$ cat src/rtl/a51_pkg.sv
// Shared definitions for the A5/1 ciphertext streaming path.
// Provides the default message length, the nibble count derived from it,
// and the state enumeration used by ciphertext_streamer.
package a51_pkg;

    localparam int MSG_BITS_DEF  = 128;
    localparam int NIB_COUNT_DEF = MSG_BITS_DEF / 4;

    typedef enum logic [2:0] {
        ST_IDLE,
        ST_COLLECT,
        ST_XOR,
        ST_EMIT,
        ST_DONE
    } state_e;

endpackage

$ cat src/rtl/ciphertext_streamer_if.sv
// Bundle of the keystream, message, nibble-handshake and status signals of
// ciphertext_streamer.
//   master : the environment side (keygen, message register, LCD writer)
//   slave  : the streamer itself
//   clear, ks_valid, ks_bit, ks_done, msg, nib_ready : master -> slave
//   nib_out, nib_valid, busy, done, short_err        : slave -> master
interface ciphertext_streamer_if #(
    parameter int MSG_BITS = a51_pkg::MSG_BITS_DEF
) ();

    logic                clear;
    logic                ks_valid;
    logic                ks_bit;
    logic                ks_done;
    logic [MSG_BITS-1:0] msg;
    logic                nib_ready;
    logic [3:0]          nib_out;
    logic                nib_valid;
    logic                busy;
    logic                done;
    logic                short_err;

    modport master (
        output clear, ks_valid, ks_bit, ks_done, msg, nib_ready,
        input  nib_out, nib_valid, busy, done, short_err
    );

    modport slave (
        input  clear, ks_valid, ks_bit, ks_done, msg, nib_ready,
        output nib_out, nib_valid, busy, done, short_err
    );

endinterface

$ cat src/rtl/nibble_mux.sv
// NIB_COUNT:1 selector of 4-bit nibbles, MSB nibble at index 0.
//   data : packed nibbles, nibble 0 occupies the top four bits
//   idx  : nibble index
//   nib  : selected nibble (0 for an out-of-range index)
module nibble_mux import a51_pkg::*; #(
    parameter int NIB_COUNT = NIB_COUNT_DEF,
    parameter int IDX_W     = (NIB_COUNT > 1) ? $clog2(NIB_COUNT) : 1
) (
    input  logic [4*NIB_COUNT-1:0] data,
    input  logic [IDX_W-1:0]       idx,
    output logic [3:0]             nib
);

    always_comb begin
        nib = '0;
        for (int unsigned i = 0; i < NIB_COUNT; i++) begin
            if (idx == IDX_W'(i)) begin
                nib = data[4*(NIB_COUNT-1-i) +: 4];
            end
        end
    end

endmodule

$ cat src/rtl/ciphertext_streamer.sv
// Collects MSG_BITS keystream bits from an A5/1 keygen, XORs them with the
// message register once, then streams the ciphertext out as hex nibbles
// (MSB nibble first) over a valid/ready handshake.
//   clk, reset : single clock, synchronous active-high reset
//   bus        : slave side of ciphertext_streamer_if
//                (keystream in, message in, nibble handshake, status out)
module ciphertext_streamer import a51_pkg::*; #(
    parameter int MSG_BITS  = MSG_BITS_DEF,
    parameter int NIB_COUNT = MSG_BITS / 4
) (
    input  logic                  clk,
    input  logic                  reset,
    ciphertext_streamer_if.slave  bus
);

    localparam int CNT_W = $clog2(MSG_BITS + 1);
    localparam int IDX_W = (NIB_COUNT > 1) ? $clog2(NIB_COUNT) : 1;
    localparam logic [CNT_W-1:0] CNT_MAX  = CNT_W'(MSG_BITS);
    localparam logic [CNT_W-1:0] CNT_LAST = CNT_W'(MSG_BITS - 1);
    localparam logic [IDX_W-1:0] IDX_LAST = IDX_W'(NIB_COUNT - 1);

    state_e              state_q, state_d;
    logic [MSG_BITS-1:0] ks_q, ks_d;
    logic [MSG_BITS-1:0] ct_q, ct_d;
    logic [CNT_W-1:0]    count_q, count_d;
    logic [IDX_W-1:0]    idx_q, idx_d;
    logic                short_err_q, short_err_d;
    logic                nib_valid_q, nib_valid_d;
    logic                busy_q, busy_d;
    logic                done_q, done_d;
    logic [3:0]          nib_w;

    always_comb begin
        state_d     = state_q;
        ks_d        = ks_q;
        ct_d        = ct_q;
        count_d     = count_q;
        idx_d       = idx_q;
        short_err_d = short_err_q;

        if (bus.clear) begin
            // ct is deliberately kept so the last ciphertext stays readable.
            state_d     = ST_IDLE;
            ks_d        = '0;
            count_d     = '0;
            idx_d       = '0;
            short_err_d = 1'b0;
        end else begin
            case (state_q)
                ST_IDLE: begin
                    if (bus.ks_valid) begin
                        ks_d    = {ks_q[MSG_BITS-2:0], bus.ks_bit};
                        count_d = CNT_W'(1);
                        state_d = ST_COLLECT;
                    end
                end
                ST_COLLECT: begin
                    if (bus.ks_valid) begin
                        ks_d = {ks_q[MSG_BITS-2:0], bus.ks_bit};
                        if (count_q != CNT_MAX) begin
                            count_d = count_q + CNT_W'(1);
                        end
                        if (count_q == CNT_LAST) begin
                            state_d = ST_XOR;
                        end
                    end else if (bus.ks_done) begin
                        // Short keystream: unfilled MSBs stay zero.
                        short_err_d = 1'b1;
                        state_d     = ST_XOR;
                    end
                end
                ST_XOR: begin
                    ct_d    = ks_q ^ bus.msg;
                    idx_d   = '0;
                    state_d = ST_EMIT;
                end
                ST_EMIT: begin
                    // nib_valid is high for the whole of EMIT, so ready alone
                    // completes the handshake here.
                    if (bus.nib_ready) begin
                        if (idx_q == IDX_LAST) begin
                            state_d = ST_DONE;
                        end else begin
                            idx_d = idx_q + IDX_W'(1);
                        end
                    end
                end
                ST_DONE: begin
                    state_d = ST_DONE;
                end
                default: begin
                    state_d = ST_IDLE;
                end
            endcase
        end

        // Status outputs are registered from the next state.
        nib_valid_d = (state_d == ST_EMIT);
        busy_d      = (state_d == ST_COLLECT) || (state_d == ST_XOR) ||
                      (state_d == ST_EMIT);
        done_d      = (state_d == ST_DONE);
    end

    always_ff @(posedge clk) begin
        if (reset) begin
            state_q     <= ST_IDLE;
            ks_q        <= '0;
            ct_q        <= '0;
            count_q     <= '0;
            idx_q       <= '0;
            short_err_q <= 1'b0;
            nib_valid_q <= 1'b0;
            busy_q      <= 1'b0;
            done_q      <= 1'b0;
        end else begin
            state_q     <= state_d;
            ks_q        <= ks_d;
            ct_q        <= ct_d;
            count_q     <= count_d;
            idx_q       <= idx_d;
            short_err_q <= short_err_d;
            nib_valid_q <= nib_valid_d;
            busy_q      <= busy_d;
            done_q      <= done_d;
        end
    end

    nibble_mux #(
        .NIB_COUNT (NIB_COUNT),
        .IDX_W     (IDX_W)
    ) u_nibble_mux (
        .data (ct_q),
        .idx  (idx_q),
        .nib  (nib_w)
    );

    assign bus.nib_out   = nib_w;
    assign bus.nib_valid = nib_valid_q;
    assign bus.busy      = busy_q;
    assign bus.done      = done_q;
    assign bus.short_err = short_err_q;

endmodule

$ cat src/flat_wrapper.sv
// flat-port wrapper written by rule: the top's interface ports become plain ports
module ciphertext_streamer_flat import a51_pkg::*;
#(
    parameter int MSG_BITS  = MSG_BITS_DEF,
    parameter int NIB_COUNT = MSG_BITS / 4
)
  (clk, reset, bus_clear, bus_ks_valid, bus_ks_bit, bus_ks_done, bus_msg, bus_nib_ready, bus_nib_out, bus_nib_valid, bus_busy, bus_done, bus_short_err);
  ciphertext_streamer_if #(.MSG_BITS(MSG_BITS)) bus_i ();
  input  logic clk;
  input  logic reset;
  input wire logic [$bits(bus_i.clear)-1:0] bus_clear;
  input wire logic [$bits(bus_i.ks_valid)-1:0] bus_ks_valid;
  input wire logic [$bits(bus_i.ks_bit)-1:0] bus_ks_bit;
  input wire logic [$bits(bus_i.ks_done)-1:0] bus_ks_done;
  input wire logic [$bits(bus_i.msg)-1:0] bus_msg;
  input wire logic [$bits(bus_i.nib_ready)-1:0] bus_nib_ready;
  output wire logic [$bits(bus_i.nib_out)-1:0] bus_nib_out;
  output wire logic [$bits(bus_i.nib_valid)-1:0] bus_nib_valid;
  output wire logic [$bits(bus_i.busy)-1:0] bus_busy;
  output wire logic [$bits(bus_i.done)-1:0] bus_done;
  output wire logic [$bits(bus_i.short_err)-1:0] bus_short_err;
  assign bus_i.clear = bus_clear;
  assign bus_i.ks_valid = bus_ks_valid;
  assign bus_i.ks_bit = bus_ks_bit;
  assign bus_i.ks_done = bus_ks_done;
  assign bus_i.msg = bus_msg;
  assign bus_i.nib_ready = bus_nib_ready;
  assign bus_nib_out = bus_i.nib_out;
  assign bus_nib_valid = bus_i.nib_valid;
  assign bus_busy = bus_i.busy;
  assign bus_done = bus_i.done;
  assign bus_short_err = bus_i.short_err;
  ciphertext_streamer #(.MSG_BITS(MSG_BITS), .NIB_COUNT(NIB_COUNT)) u_core (.clk(clk), .reset(reset), .bus(bus_i));
endmodule
$ cat config.mk
export PLATFORM = asap7
export DESIGN_NAME = ciphertext_streamer_flat
export DESIGN_NICKNAME = d
export VERILOG_FILES = /design/src/rtl/a51_pkg.sv /design/src/rtl/ciphertext_streamer_if.sv /design/src/rtl/nibble_mux.sv /design/src/rtl/ciphertext_streamer.sv /design/src/flat_wrapper.sv
export SDC_FILE = /design/constraint.sdc
export NUM_CORES = 1
export LEC_CHECK = 0
export ABC_AREA = 1
export BUFFER_PORTS_ARGS = -buffer_cell BUFx2_ASAP7_75t_R
export CAP_MARGIN = 20
export CORE_MARGIN = 2
export CORE_UTILIZATION = 43
export CORNER = TC
export CTS_CLUSTER_DIAMETER = 50
export DETAILED_ROUTE_END_ITERATION = 8
export GPL_TIMING_DRIVEN = 0
export PLACE_DENSITY = 0.65
export SETUP_SLACK_MARGIN = 15.0
export SLEW_MARGIN = 20
export SYNTH_ARGS = -nofsm -noshare
export SYNTH_HDL_FRONTEND = slang
export SYNTH_HIERARCHICAL = 1
export SYNTH_MINIMUM_KEEP_SIZE = 0
export SYNTH_SLANG_ARGS = --single-unit
$ cat constraint.sdc
# times in ps, capacitances in fF
create_clock -name clk -period 313 [get_ports clk]
set_input_delay 0 -clock clk [delete_from_list [all_inputs] [get_ports clk]]
set_output_delay 0 -clock clk [all_outputs]
set_load 2 [all_outputs]
Yosys cells after proc, flatten, opt, wreduce, memory -nomap -nowiden

Index checks and enable logic that the tools add are counted.

Equal/unequal tests: 46
Multiplexer cells: 47
Add/sub/neg operators: 2
Bitwise operators: 3
Reductions and logical operators: 13

Operators by type and width:

| cell                                                                  | number |
|---|---|
| 4-bit two-way mux                                                     | 32 |
| 128-bit XOR                                                           | 1 |
| 5-bit equality test, second input constant                            | 16 |
| 5-bit by 4-bit equality test with 1-bit output, second input constant | 8 |
| 8-bit two-way mux                                                     | 3 |
| 3-bit two-way mux                                                     | 7 |
| 5-bit by 3-bit equality test with 1-bit output, second input constant | 4 |
| 8-bit case mux with 2 select lines                                    | 1 |
| 3-bit case mux with 5 select lines                                    | 1 |
| 3-bit by 2-bit equality test with 1-bit output, second input constant | 4 |
| 5-bit by 2-bit equality test with 1-bit output, second input constant | 2 |
| 5-bit two-way mux                                                     | 2 |
| 5-bit case mux with 2 select lines                                    | 1 |
| 8-bit by 1-bit adder with 8-bit output, second input constant         | 1 |
| 8-bit by 7-bit equality test with 1-bit output, second input constant | 1 |
| 2-bit != test, second input constant                                  | 4 |
| 8-bit != test, second input constant                                  | 1 |
| 3-bit by 1-bit equality test with 1-bit output, second input constant | 2 |
| 3-bit equality test, second input constant                            | 2 |
| 3-bit AND reduction                                                   | 2 |
| 5-bit by 1-bit adder with 5-bit output, second input constant         | 1 |
| 5-bit by 1-bit equality test with 1-bit output, second input constant | 1 |
| 5-bit logical NOT                                                     | 1 |
| 2-bit AND reduction                                                   | 2 |
| 7 further kinds                                                       | 11 |

Bits in registers: 276
Output and inout port bits: 8

Logic depth before layout (Yosys ltp)

Gate-level depths: netlist (run 1).

Word-level depth: 33
Depth in mapped cells: 10
Mapped depth without buffers: 10

Modules after synthesis

The synthesis (run 1) kept the hierarchy.

Modules (own cells, without submodules):

| module              | cells each | seq. area each (µm²) | times used | area an instance (µm²) |
|---|---|---|---|---|
| ciphertext_streamer | 1259       | 80.190               | 1          | 179.247 |
| nibble_mux          | 284        | 0.000                | 1          | 30.516 |

Worst setup path after synthesis (run 1)

OpenSTA, ideal clock, no wires.

Kind: register to output
Start point: reg u_core.idx_q[0]
End point: out bus_nib_out[3]
Cell stages (with the launch flop): 11
Slack: 21.4 ps
Data required time: 313.0 ps
Arrival time: 291.6 ps
Cell sequence: DFFHQNx1 INVx1 INVx4 NAND2x2 NOR2x1 NAND2x1 OAI21x1 NOR3x1 NAND2x1 OAI21x1 NAND2x2

Longest elaborated chain between the ends: 33
Elaborated cells between the ends (all ways): 64

RTL lines:

| what                             | line                       | source |
|---|---|---|
| start, declared                  | ciphertext_streamer.sv:26  | `logic [IDX_W-1:0] idx_q, idx_d;` |
| start signal, assigned           | ciphertext_streamer.sv:120 | `idx_q <= idx_d;` |
| 5-bit logical NOT                | nibble_mux.sv:17           | `if (idx == IDX_W'(i)) begin` |
| 4-bit two-way mux (31 in series) | nibble_mux.sv:17           |  |
| 4-bit two-way mux *              | nibble_mux.sv:17           |  |
| end, declared                    | flat_wrapper.sv:17         | `output wire logic [$bits(bus_i.nib_out)-1:0] bus_nib_out;` |

Every way passes the cells marked *; elsewhere a longest branch is shown, timed or not.

Worst setup path after layout (run 1)

Start point: reg u_core.idx_q[0]
End point: out bus_nib_out[1]

Same word-level chain as after synthesis.

==> out/results.ini, run 1 <==
[timing]
finalSetupViolCount = 4
worst_pin_slew_ps = 105
fin_ws_ps = -79.7
relSlewSlack = 0.672
clock_skew_ps = 7.19
rsz0062_at_grt = true
fin_crit_ps = 393
finalMaxSlewViolations = 0
fmax_mhz = 2550
fin_crit_sh = 1.25
finalHoldViolCount = 0

[cells_and_area]
mostFrequentLayoutCells = BUFx2, DFFHQNx1, NAND2x1, INVx1, AOI21x1
post-route-util = 0.537
final_common_cell = BUFx2
antenna_cells = 0
postLayoutCellArea_um2 = 259
drive_above_1_share = 0.455
nets = 2182
syn2layout_area_growth_pct = 23.3

[logic_synthesis]
syn-num-nets = 1678
synth.avg_cell_area_um2 = 0.136
yosysUniqueCellTypes = 36
yosysWarnings = 34
netlist_instances = 1543
synth_compound_area_frac = 0.232
yosys.area_share.adder = 0
synth.area.top_cells = DFFHQNx1, XNOR2x2, NAND2x1
synth_top_cell_by_area = DFFHQNx1
synth_top_area_share = 0.382
synthSimpleGateAreaFrac = 0.199
ys_ff_latch = 275
synthXorXnorAreaFrac = 0.101
syn-cell-area_um2 = 210
ys_seq_area_frac = 0.382
synth_comb_area_leader = compound AO/OA/AOI/OAI gates

[clock_network]
cts_tree = built
clk_latency_ps = 88
clockRootBuffer = BUFx8
numCtsBuffers = 17
htree_levels = 1
cts_sinks = 275
path_clk_slew_ps = 19
cts.path.max_buffers = 3

[worst_setup_path]
path_class = reg -> out
required_ps = 313
r2r_slack_ps = 0.08
path_max_fanout = 6
setup.worst_path.start = u_core/idx_q[0]$_SDFFE_PP0P_
cp_slowest_cell = DFFHQNx1
worst_path_largest_cell_delay_ps = 61
worstReg2RegEnd = u_core/bus.busy$_SDFF_PP0_
r2r_start = u_core/idx_q[2]$_SDFFE_PP0P_
path_buf_inv = 4
cp_top_family = simple AND/OR/NAND/NOR gates
crit_path_cell_trace = INVx3 -> INVx4 -> NAND2x2 -> NOR2x2 -> BUFx6f -> NAND2x2 -> OAI22x1 -> NOR2x1 -> AOI21x1 -> NOR2x1 -> NAND2x1 -> BUFx3
start_kind = register
rr_worst_depth = 11
crit_path_end_kind = primary output
crit_arrival_ps = 393

[power]
p_leak_uw = 0.243
pwr-share-clk = 0.381
vdd_ir_drop_max_v = 0.00690
swShare = 0.237
p_comb_frac = 0.125
pwr-share-seq = 0.494
powerDensity_mw_per_mm2 = 8530
p_int_uw = 1680
p_sw_uw = 524

[floorplanning]
ios = 143
core_area_um2 = 482
die_x_um = 26.1
start_util = 0.435
dieArea_um2 = 680
fp-row-count = 81
die_y_um = 26.1

[flow_run]
drv_cap = 0

[outcome]
failed_checks = setup timing
status = complete, but fails checks

[hold_path]
min_path_cells = 5
hold_class = in -> reg
hold_end = u_core/ct_q[102]$_SDFFE_PP0P_
holdCritStartpoint = bus_msg[102]

[routing]
drtIter0Drc = 359
finalWirelength_um = 4850
firstDrtPassIters = 4
vias = 15021
drc = 0
avgViaCountPerCell = 6.77
routedWlPerCell_um = 2.18
antenna_left = 0

[global_routing]
grt_pass1_vias = 14191
grt_max_degree = 25
grt_pass1_wl_um = 7430
grt_remaining_overflow = 0
grtUsageTotal = 0.0837

[placement]
post_dp_cell_area_um2 = 225
dp_hpwl_um = 3590
portBuffers = 142
place_congestion = 0.604

power by group through the flow:
stage	registers [µW]	clock network, µW	logic [µW]
finish	1090	840	276
CTS	1090	849	276
floorplan	1120	0	149
global placement	1130	0	206
detailed placement	1130	0	206
global route	1090	878	288
state kept, by name (all words and copies together), names as in the netlist:
register	flops
u_core/bus.busy	1
u_core/bus.nib_valid	1
u_core/bus.short_err	1
u_core/state_q	3
u_core/ks_q	128
u_core/count_q	8
u_core/idx_q	5
u_core/ct_q	128
repair_timing:
action | 4_1_cts | 5_1_grt
hold endpoints to repair | 144 | 2
pin swaps | 20 | 16
gates resized for setup | 29 | 6
setup buffers | 18 | 8
endpoints found under the setup margin | 4 | 5
hold buffers | 314 | 2
gates cloned | 1 | 0
routing by layer:
metal,vias up,wire [µm],global-route usage
M1,6082,-,-
M2,8211,2130,0.212
M3,631,2250,0.164
M4,97,331,0.0152
M5,0,136,0.0157
M6,0,0,0
M7,-,0,0
worst max-delay path by stage:
stage                endpoint  slack [ps]  depth (start not counted)
2_1_floorplan  bus_nib_out[3]          21                         10
5_1_grt        bus_nib_out[1]         -90                         12
3_3_place_gp   bus_nib_out[3]         -36                         11
3_5_place_dp   bus_nib_out[3]         -38                         11
6_report       bus_nib_out[1]         -80                         12
4_1_cts        bus_nib_out[1]         -77                         11
cell usage after synthesis, drive strengths merged:
cell and count:
AND2 5, AND3 53, AND4 1, AO21 137
AO22 3, AOI21 149, AOI211 2, AOI22 2
BUF 95, DFFHQN 275, INV 180, NAND2 220
NAND3 52, NOR2 69, NOR3 8, OA21 8
OA211 129, OA22 2, OAI21 15, OAI22 2
OR3 2, OR4 2, XNOR2 129, XOR2 3
per-stage QoR:
stage / instances / total power [µW] / setup slack, ps / TNS, ps / hold slack [ps]
final: 2220 / 2210 / -79.7 / -305 / 1.23
after global routing: 2220 / 2260 / -89.7 / -354 / 0.00995
after detailed placement: 1847 / 1330 / -38.1 / -133 / 36.9
after floorplan: 1543 / 1270 / 21.4 / 0 / 19.4
after global placement: 1847 / 1330 / -36.0 / -120 / 37.5
after CTS: 2210 / 2220 / -77.3 / -290 / 0.0194
layout make-up:
type                            count  area, µm²
Tap cell                          162       4.72
Inverter                          180       8.33
Timing Repair Buffer              484       36.0
Clock inverter                      5      0.598
Multi-Input combinational cell    994        112
Fill cell                        2465        223
Sequential cell                   275       80.2
Clock buffer                       25       6.59
Buffer                             95       9.96
cell families after synthesis:
| kind of cell | Yosys count |
|---|---|
| AO/OA/AOI/OAI | 449 |
| XOR/XNOR | 132 |
| buffers and inverters | 275 |
| flip-flops | 275 |
| AND/OR/NAND/NOR | 412 |
tightest hold or removal path, delay by kind of cell:
| family | cells | cell delay (ps) |
|---|---|---|
| AO/OA/AOI/OAI | 1 | 31 |
| XOR/XNOR | 1 | 25 |
| buffers and inverters | 3 | 49 |
No activity file was read; power rests on OpenSTA's default activity.
==> inputs of run 2 (changes only) <==
--- a/config.mk
+++ b/config.mk
@@ -14,7 +14,7 @@
 export CTS_CLUSTER_DIAMETER = 50
 export DETAILED_ROUTE_END_ITERATION = 8
 export GPL_TIMING_DRIVEN = 0
-export PLACE_DENSITY = 0.65
+export PLACE_DENSITY_LB_ADDON = 0.08
 export SETUP_SLACK_MARGIN = 15.0
 export SLEW_MARGIN = 20
 export SYNTH_ARGS = -nofsm -noshare
==> constraint.sdc (replaced) <==
# times in ps, capacitances in fF
create_clock -name clk -period 471 [get_ports clk]
set_input_delay 0 -clock clk [delete_from_list [all_inputs] [get_ports clk]]
set_output_delay 0 -clock clk [all_outputs]
set_load 2 [all_outputs]
==> run 2 against run 1 <==
The run now ends clean. Wire length rose by 1.6%. Clock power down 28%. Die area unchanged. Sequential cell count stayed put. Critical path depth decreased by 2. Critical endpoint is now bus_nib_out[0]. Global-route usage rose by 0.18 points.
==> out/results.ini, run 2 (synthesized netlist as in run 1, its figures left out) <==
[hold_path]
hold_class = in -> reg
min_path_cells = 5

[timing]
finalHoldViolCount = 0
relSlewSlack = 0.664
rsz0062_at_grt = false
fin_crit_ps = 434
finalMaxSlewViolations = 0
fin_crit_sh = 0.922
worst_pin_slew_ps = 107
fmax_mhz = 2300
clock_skew_ps = 8.08
tns_ps = 0
fin_hold_ws_ps = 4.13
finalSetupViolCount = 0

[cells_and_area]
multi_input_area_um2 = 112
syn2layout_area_growth_pct = 20.8
drive_above_1_share = 0.431
fillCellCount = 2599
layout.area.seq_um2 = 80.2
post-route-util = 0.526
antenna_cells = 0
mostFrequentLayoutCells = BUFx2, DFFHQNx1, NAND2x1, INVx1, AOI21x1
nets = 2122
final_common_cell = BUFx2
top_regs = u_core/ct_q x128, u_core/ks_q x128, u_core/count_q x8

[global_routing]
grt_pass1_wl_um = 7540
grt_remaining_overflow = 0
grt_pass1_vias = 13707
grt_max_degree = 25
grtUsageTotal = 0.0855

[clock_network]
cts_tree = built
numCtsBuffers = 17
cts_sinks = 275
htree_levels = 1
clockRootBuffer = BUFx8
clk_latency_ps = 86
cts_setup_buffers = 0
cts.path.max_buffers = 3
path_clk_slew_ps = 20

[floorplanning]
die_y_um = 26.1
dieArea_um2 = 680
fp-row-count = 81
start_util = 0.435
core_area_um2 = 482
die_x_um = 26.1
ios = 143

[routing]
firstDrtPassIters = 4
finalWirelength_um = 4930
antenna_left = 0
vias = 14616
drc = 0
avgViaCountPerCell = 6.77
drtIter0Drc = 312
routedWlPerCell_um = 2.28

[outcome]
status = finished, final reports clean

[power]
p_leak_uw = 0.233
powerDensity_mw_per_mm2 = 5940
vdd_ir_drop_max_v = 0.00553

[worst_setup_path]
required_ps = 471
crit_arrival_ps = 434
start_kind = register
rr_worst_depth = 9
path_max_fanout = 7
crit_path_end_kind = primary output
path_class = reg -> out

[placement]
dp_hpwl_um = 3680
place_congestion = 0.585
portBuffers = 142

[flow_run]
drv_cap = 0

==> run 2: changes by cell type in the layout (fill, tap and decap cells not counted), sizes merged <==
cell	change
BUF	-58
INV	-2
NOR2	-1
==> run 2: through the flow <==
stage	instances	cell area [µm²]	total power (µW)	setup slack, ps
2_1_floorplan	1543	210	846	179
3_3_place_gp	1847	225	886	120
3_5_place_dp	1847	225	886	118
4_1_cts	2158	253	1510	21.9
5_1_grt	2159	253	1540	18.6
6_report	2159	253	1510	36.9
==> run 2: layer usage <==
layer / track usage / vias to the layer above / share of wire / routed length [µm]
M7: 0 / - / 0 / 0
M5: 0.0146 / 0 / 0.027 / 134
M3: 0.157 / 565 / 0.44 / 2160
M1: - / 5960 / - / -
M6: 0 / 0 / 0 / 0
M2: 0.228 / 8004 / 0.47 / 2330
M4: 0.0180 / 87 / 0.060 / 298
==> run 2: final cells by class <==
type,count,share of cell area
Inverter,180,0.0324
Tap cell,162,0.0186
Multi-Input combinational cell,993,0.440
Buffer,95,0.0387
Clock inverter,3,0.000978
Sequential cell,275,0.316
Clock buffer,26,0.0303
Timing Repair Buffer,425,0.122
==> run 2: worst max-delay path: stages, from the launching register on <==
cell,delay [ps]
DFFHQNx1,57
INVx1,56
INVx3,28
NAND2x2,30
NOR2x1,38
NAND2x1,29
OA22x2,32
NAND3x1,10
AOI21x1,18
NAND2x1,17
BUFx2,26
==> run 2: worst paths after layout <==
path,endpoint,from,slack [ps]
max,bus_nib_out[0],u_core/idx_q[3]$_SDFFE_PP0P_,37
min,u_core/ct_q[104]$_SDFFE_PP0P_,bus_msg[104],4
max reg2reg,u_core/bus.busy$_SDFF_PP0_,u_core/idx_q[2]$_SDFFE_PP0P_,180
min reg2reg,u_core/idx_q[4]$_SDFFE_PP0P_,u_core/idx_q[4]$_SDFFE_PP0P_,53
==> run 2: report_power, final <==
| group | leakage [µW] | internal, µW | switching, µW |
|---|---|---|---|
| Clock | 0.0123 | 350 | 255 |
| Combinational | 0.160 | 103 | 72.8 |
| Sequential | 0.0606 | 710 | 15.2 |
==> run 2: repair_timing <==
| item | 4_1_cts | 5_1_grt |
|---|---|---|
| resized for setup | 0 | 2 |
| endpoints found under the hold margin | 141 | 1 |
| hold buffers | 282 | 1 |
| endpoints found under the setup margin | 0 | 4 |
==> inputs of run 3 (changes only) <==
--- a/config.mk
+++ b/config.mk
@@ -15,7 +15,7 @@
 export DETAILED_ROUTE_END_ITERATION = 8
 export GPL_TIMING_DRIVEN = 0
 export PLACE_DENSITY_LB_ADDON = 0.08
-export SETUP_SLACK_MARGIN = 15.0
+export SETUP_SLACK_MARGIN = 50.0
 export SLEW_MARGIN = 20
 export SYNTH_ARGS = -nofsm -noshare
 export SYNTH_HDL_FRONTEND = slang
==> constraint.sdc (replaced) <==
# times in ps, capacitances in fF
create_clock -name clk -period 471 [get_ports clk]
set_input_delay 47.1 -clock clk [delete_from_list [all_inputs] [get_ports clk]]
set_output_delay 47.1 -clock clk [all_outputs]
set_load 2 [all_outputs]
==> run 3 against run 2 <==
Clock power is essentially flat. Combinational power shrank 22%. Setup slack worse by 0.77 ps. Sequential share of layout area up 2.1 points. Total power decreased by 2.6%. Cell area is 6.2% lower.
==> out/results.ini, run 3 (synthesized netlist as in run 1, its figures left out) <==
[floorplanning]
start_util = 0.435
die_x_um = 26.1
ios = 143
dieArea_um2 = 680
die_y_um = 26.1
core_area_um2 = 482
fp-row-count = 81

[worst_setup_path]
crit_path_end_kind = primary output
crit_arrival_ps = 388
r2r_start = u_core/state_q[0]$_SDFF_PP0_
rr_worst_depth = 6
start_kind = register
required_ps = 424
r2r_slack_ps = 187
worstReg2RegEnd = u_core/ct_q[13]$_SDFFE_PP0P_
path_class = reg -> out
path_max_fanout = 6

[cells_and_area]
postLayoutCellArea_um2 = 238
fillCellCount = 2600
drive_above_1_share = 0.362
mostFrequentLayoutCells = DFFHQNx1, NAND2x1, BUFx2, INVx1, AOI21x1
instances_no_fill = 1914
syn2layout_area_growth_pct = 13.3
top_regs = u_core/ct_q x128, u_core/ks_q x128, u_core/count_q x8
antenna_cells = 0
nets = 1877
final_common_cell = DFFHQNx1

[timing]
fin_crit_sh = 0.923
clock_skew_ps = 8.20
worst_pin_slew_ps = 109
fin_crit_ps = 435
tns_ps = 0
fmax_mhz = 2300
finalHoldViolCount = 0
rsz0062_at_grt = true
finalSetupViolCount = 0
relSlewSlack = 0.660
finalMaxSlewViolations = 0

[routing]
routedWlPerCell_um = 2.53
firstDrtPassIters = 4
vias = 13655
routed-wl-m3_um = 2110
finalWirelength_um = 4840
m4_wirelength_um = 338
antenna_left = 0
drtIter0Drc = 326
wl_m2_um = 2280
drc = 0
avgViaCountPerCell = 7.13

[clock_network]
cts_tree = built
path_clk_slew_ps = 17
numCtsBuffers = 17
clockRootBuffer = BUFx8
cts.path.max_buffers = 3
clk_latency_ps = 86
cts_sinks = 275
htree_levels = 1

[placement]
place_congestion = 0.585
portBuffers = 142
dp_hpwl_um = 3680
post_dp_cell_area_um2 = 225
place_inst = 1847

[global_routing]
grt_remaining_overflow = 0
grtUsageTotal = 0.0834
grt_max_degree = 25
grt_pass1_wl_um = 7230
grt_pass1_vias = 12555

[power]
pwr-share-clk = 0.412
p_leak_uw = 0.225
p_comb_frac = 0.093
powerDensity_mw_per_mm2 = 6170
pwr-share-seq = 0.495
p_int_uw = 1130
p_sw_uw = 332
swShare = 0.227
vdd_ir_drop_max_v = 0.00468

[hold_path]
hold_end = u_core/state_q[1]$_SDFF_PP0_
min_path_cells = 4
holdCritStartpoint = bus_clear
hold_class = in -> reg

[outcome]
status = finished, final reports clean

[flow_run]
drv_cap = 0

run 3: routing by layer:
metal | global-route usage | vias to the layer above | part of all wire
M1 | - | 5471 | -
M2 | 0.222 | 7545 | 0.47
M3 | 0.150 | 549 | 0.43
M4 | 0.0227 | 90 | 0.070
M5 | 0.0136 | 0 | 0.026
M6 | 0 | 0 | 0
M7 | 0 | - | 0
run 3: cell type report:
type	instances	area [µm²]	area share
plain buffers	95	10.0	0.0421
flip-flops and latches	275	80.2	0.337
clock inverters	3	0.248	0.00104
repair buffers	179	14.0	0.0590
clock buffers	26	7.67	0.0323
multi-input cells	994	113	0.473
inverters	180	8.34	0.0351
well taps	162	4.72	0.0199
run 3: power groups by stage:
stage | Sequential [µW] | Combinational, µW | Clock, µW
after CTS | 726 | 138 | 611
after floorplan | 747 | 99.3 | 0
after global placement | 749 | 138 | 0
final | 725 | 137 | 604
after global routing | 724 | 144 | 630
after detailed placement | 749 | 137 | 0
run 3: critical path, stage by stage (launching register included):
cell      delay, ps
DFFHQNx1         61
INVx3            24
BUFx6f           24
NAND2x2          19
NOR2x2           26
AND3x1           32
AO21x1           22
NOR2x1           13
NAND2x1          14
NOR2x1           15
NAND2x1          20
BUFx2            26
run 3: how the worst max path moves through the flow:
stage,end,from,depth (start not counted)
floorplan,bus_nib_out[3],u_core/idx_q[0]$_SDFFE_PP0P_,10
global placement,bus_nib_out[3],u_core/idx_q[0]$_SDFFE_PP0P_,11
detailed placement,bus_nib_out[3],u_core/idx_q[0]$_SDFFE_PP0P_,11
CTS,bus_nib_out[2],u_core/idx_q[0]$_SDFFE_PP0P_,12
global route,bus_nib_out[2],u_core/idx_q[1]$_SDFFE_PP0P_,11
finish,bus_nib_out[1],u_core/idx_q[3]$_SDFFE_PP0P_,11
run 3: timing repair:
| item | in CTS | in global routing |
|---|---|---|
| endpoints found under the hold margin | 1 | 0 |
| gates cloned | 1 | 0 |
| setup endpoints to repair | 4 | 4 |
| resized for setup | 32 | 8 |
| pin swaps | 23 | 34 |
| hold buffers | 1 | 0 |
| setup buffers | 22 | 14 |
run 3: per-stage QoR:
stage	power, µW	hold slack [ps]	worst slack [ps]	utilization
finish	1470	9.04	36.2	0.493
global route	1500	6.74	23.9	0.493
floorplan	846	51.4	132	-
global placement	886	52.5	72.8	0.467
CTS	1480	5.19	37.3	0.490
detailed placement	886	53.0	70.7	0.467
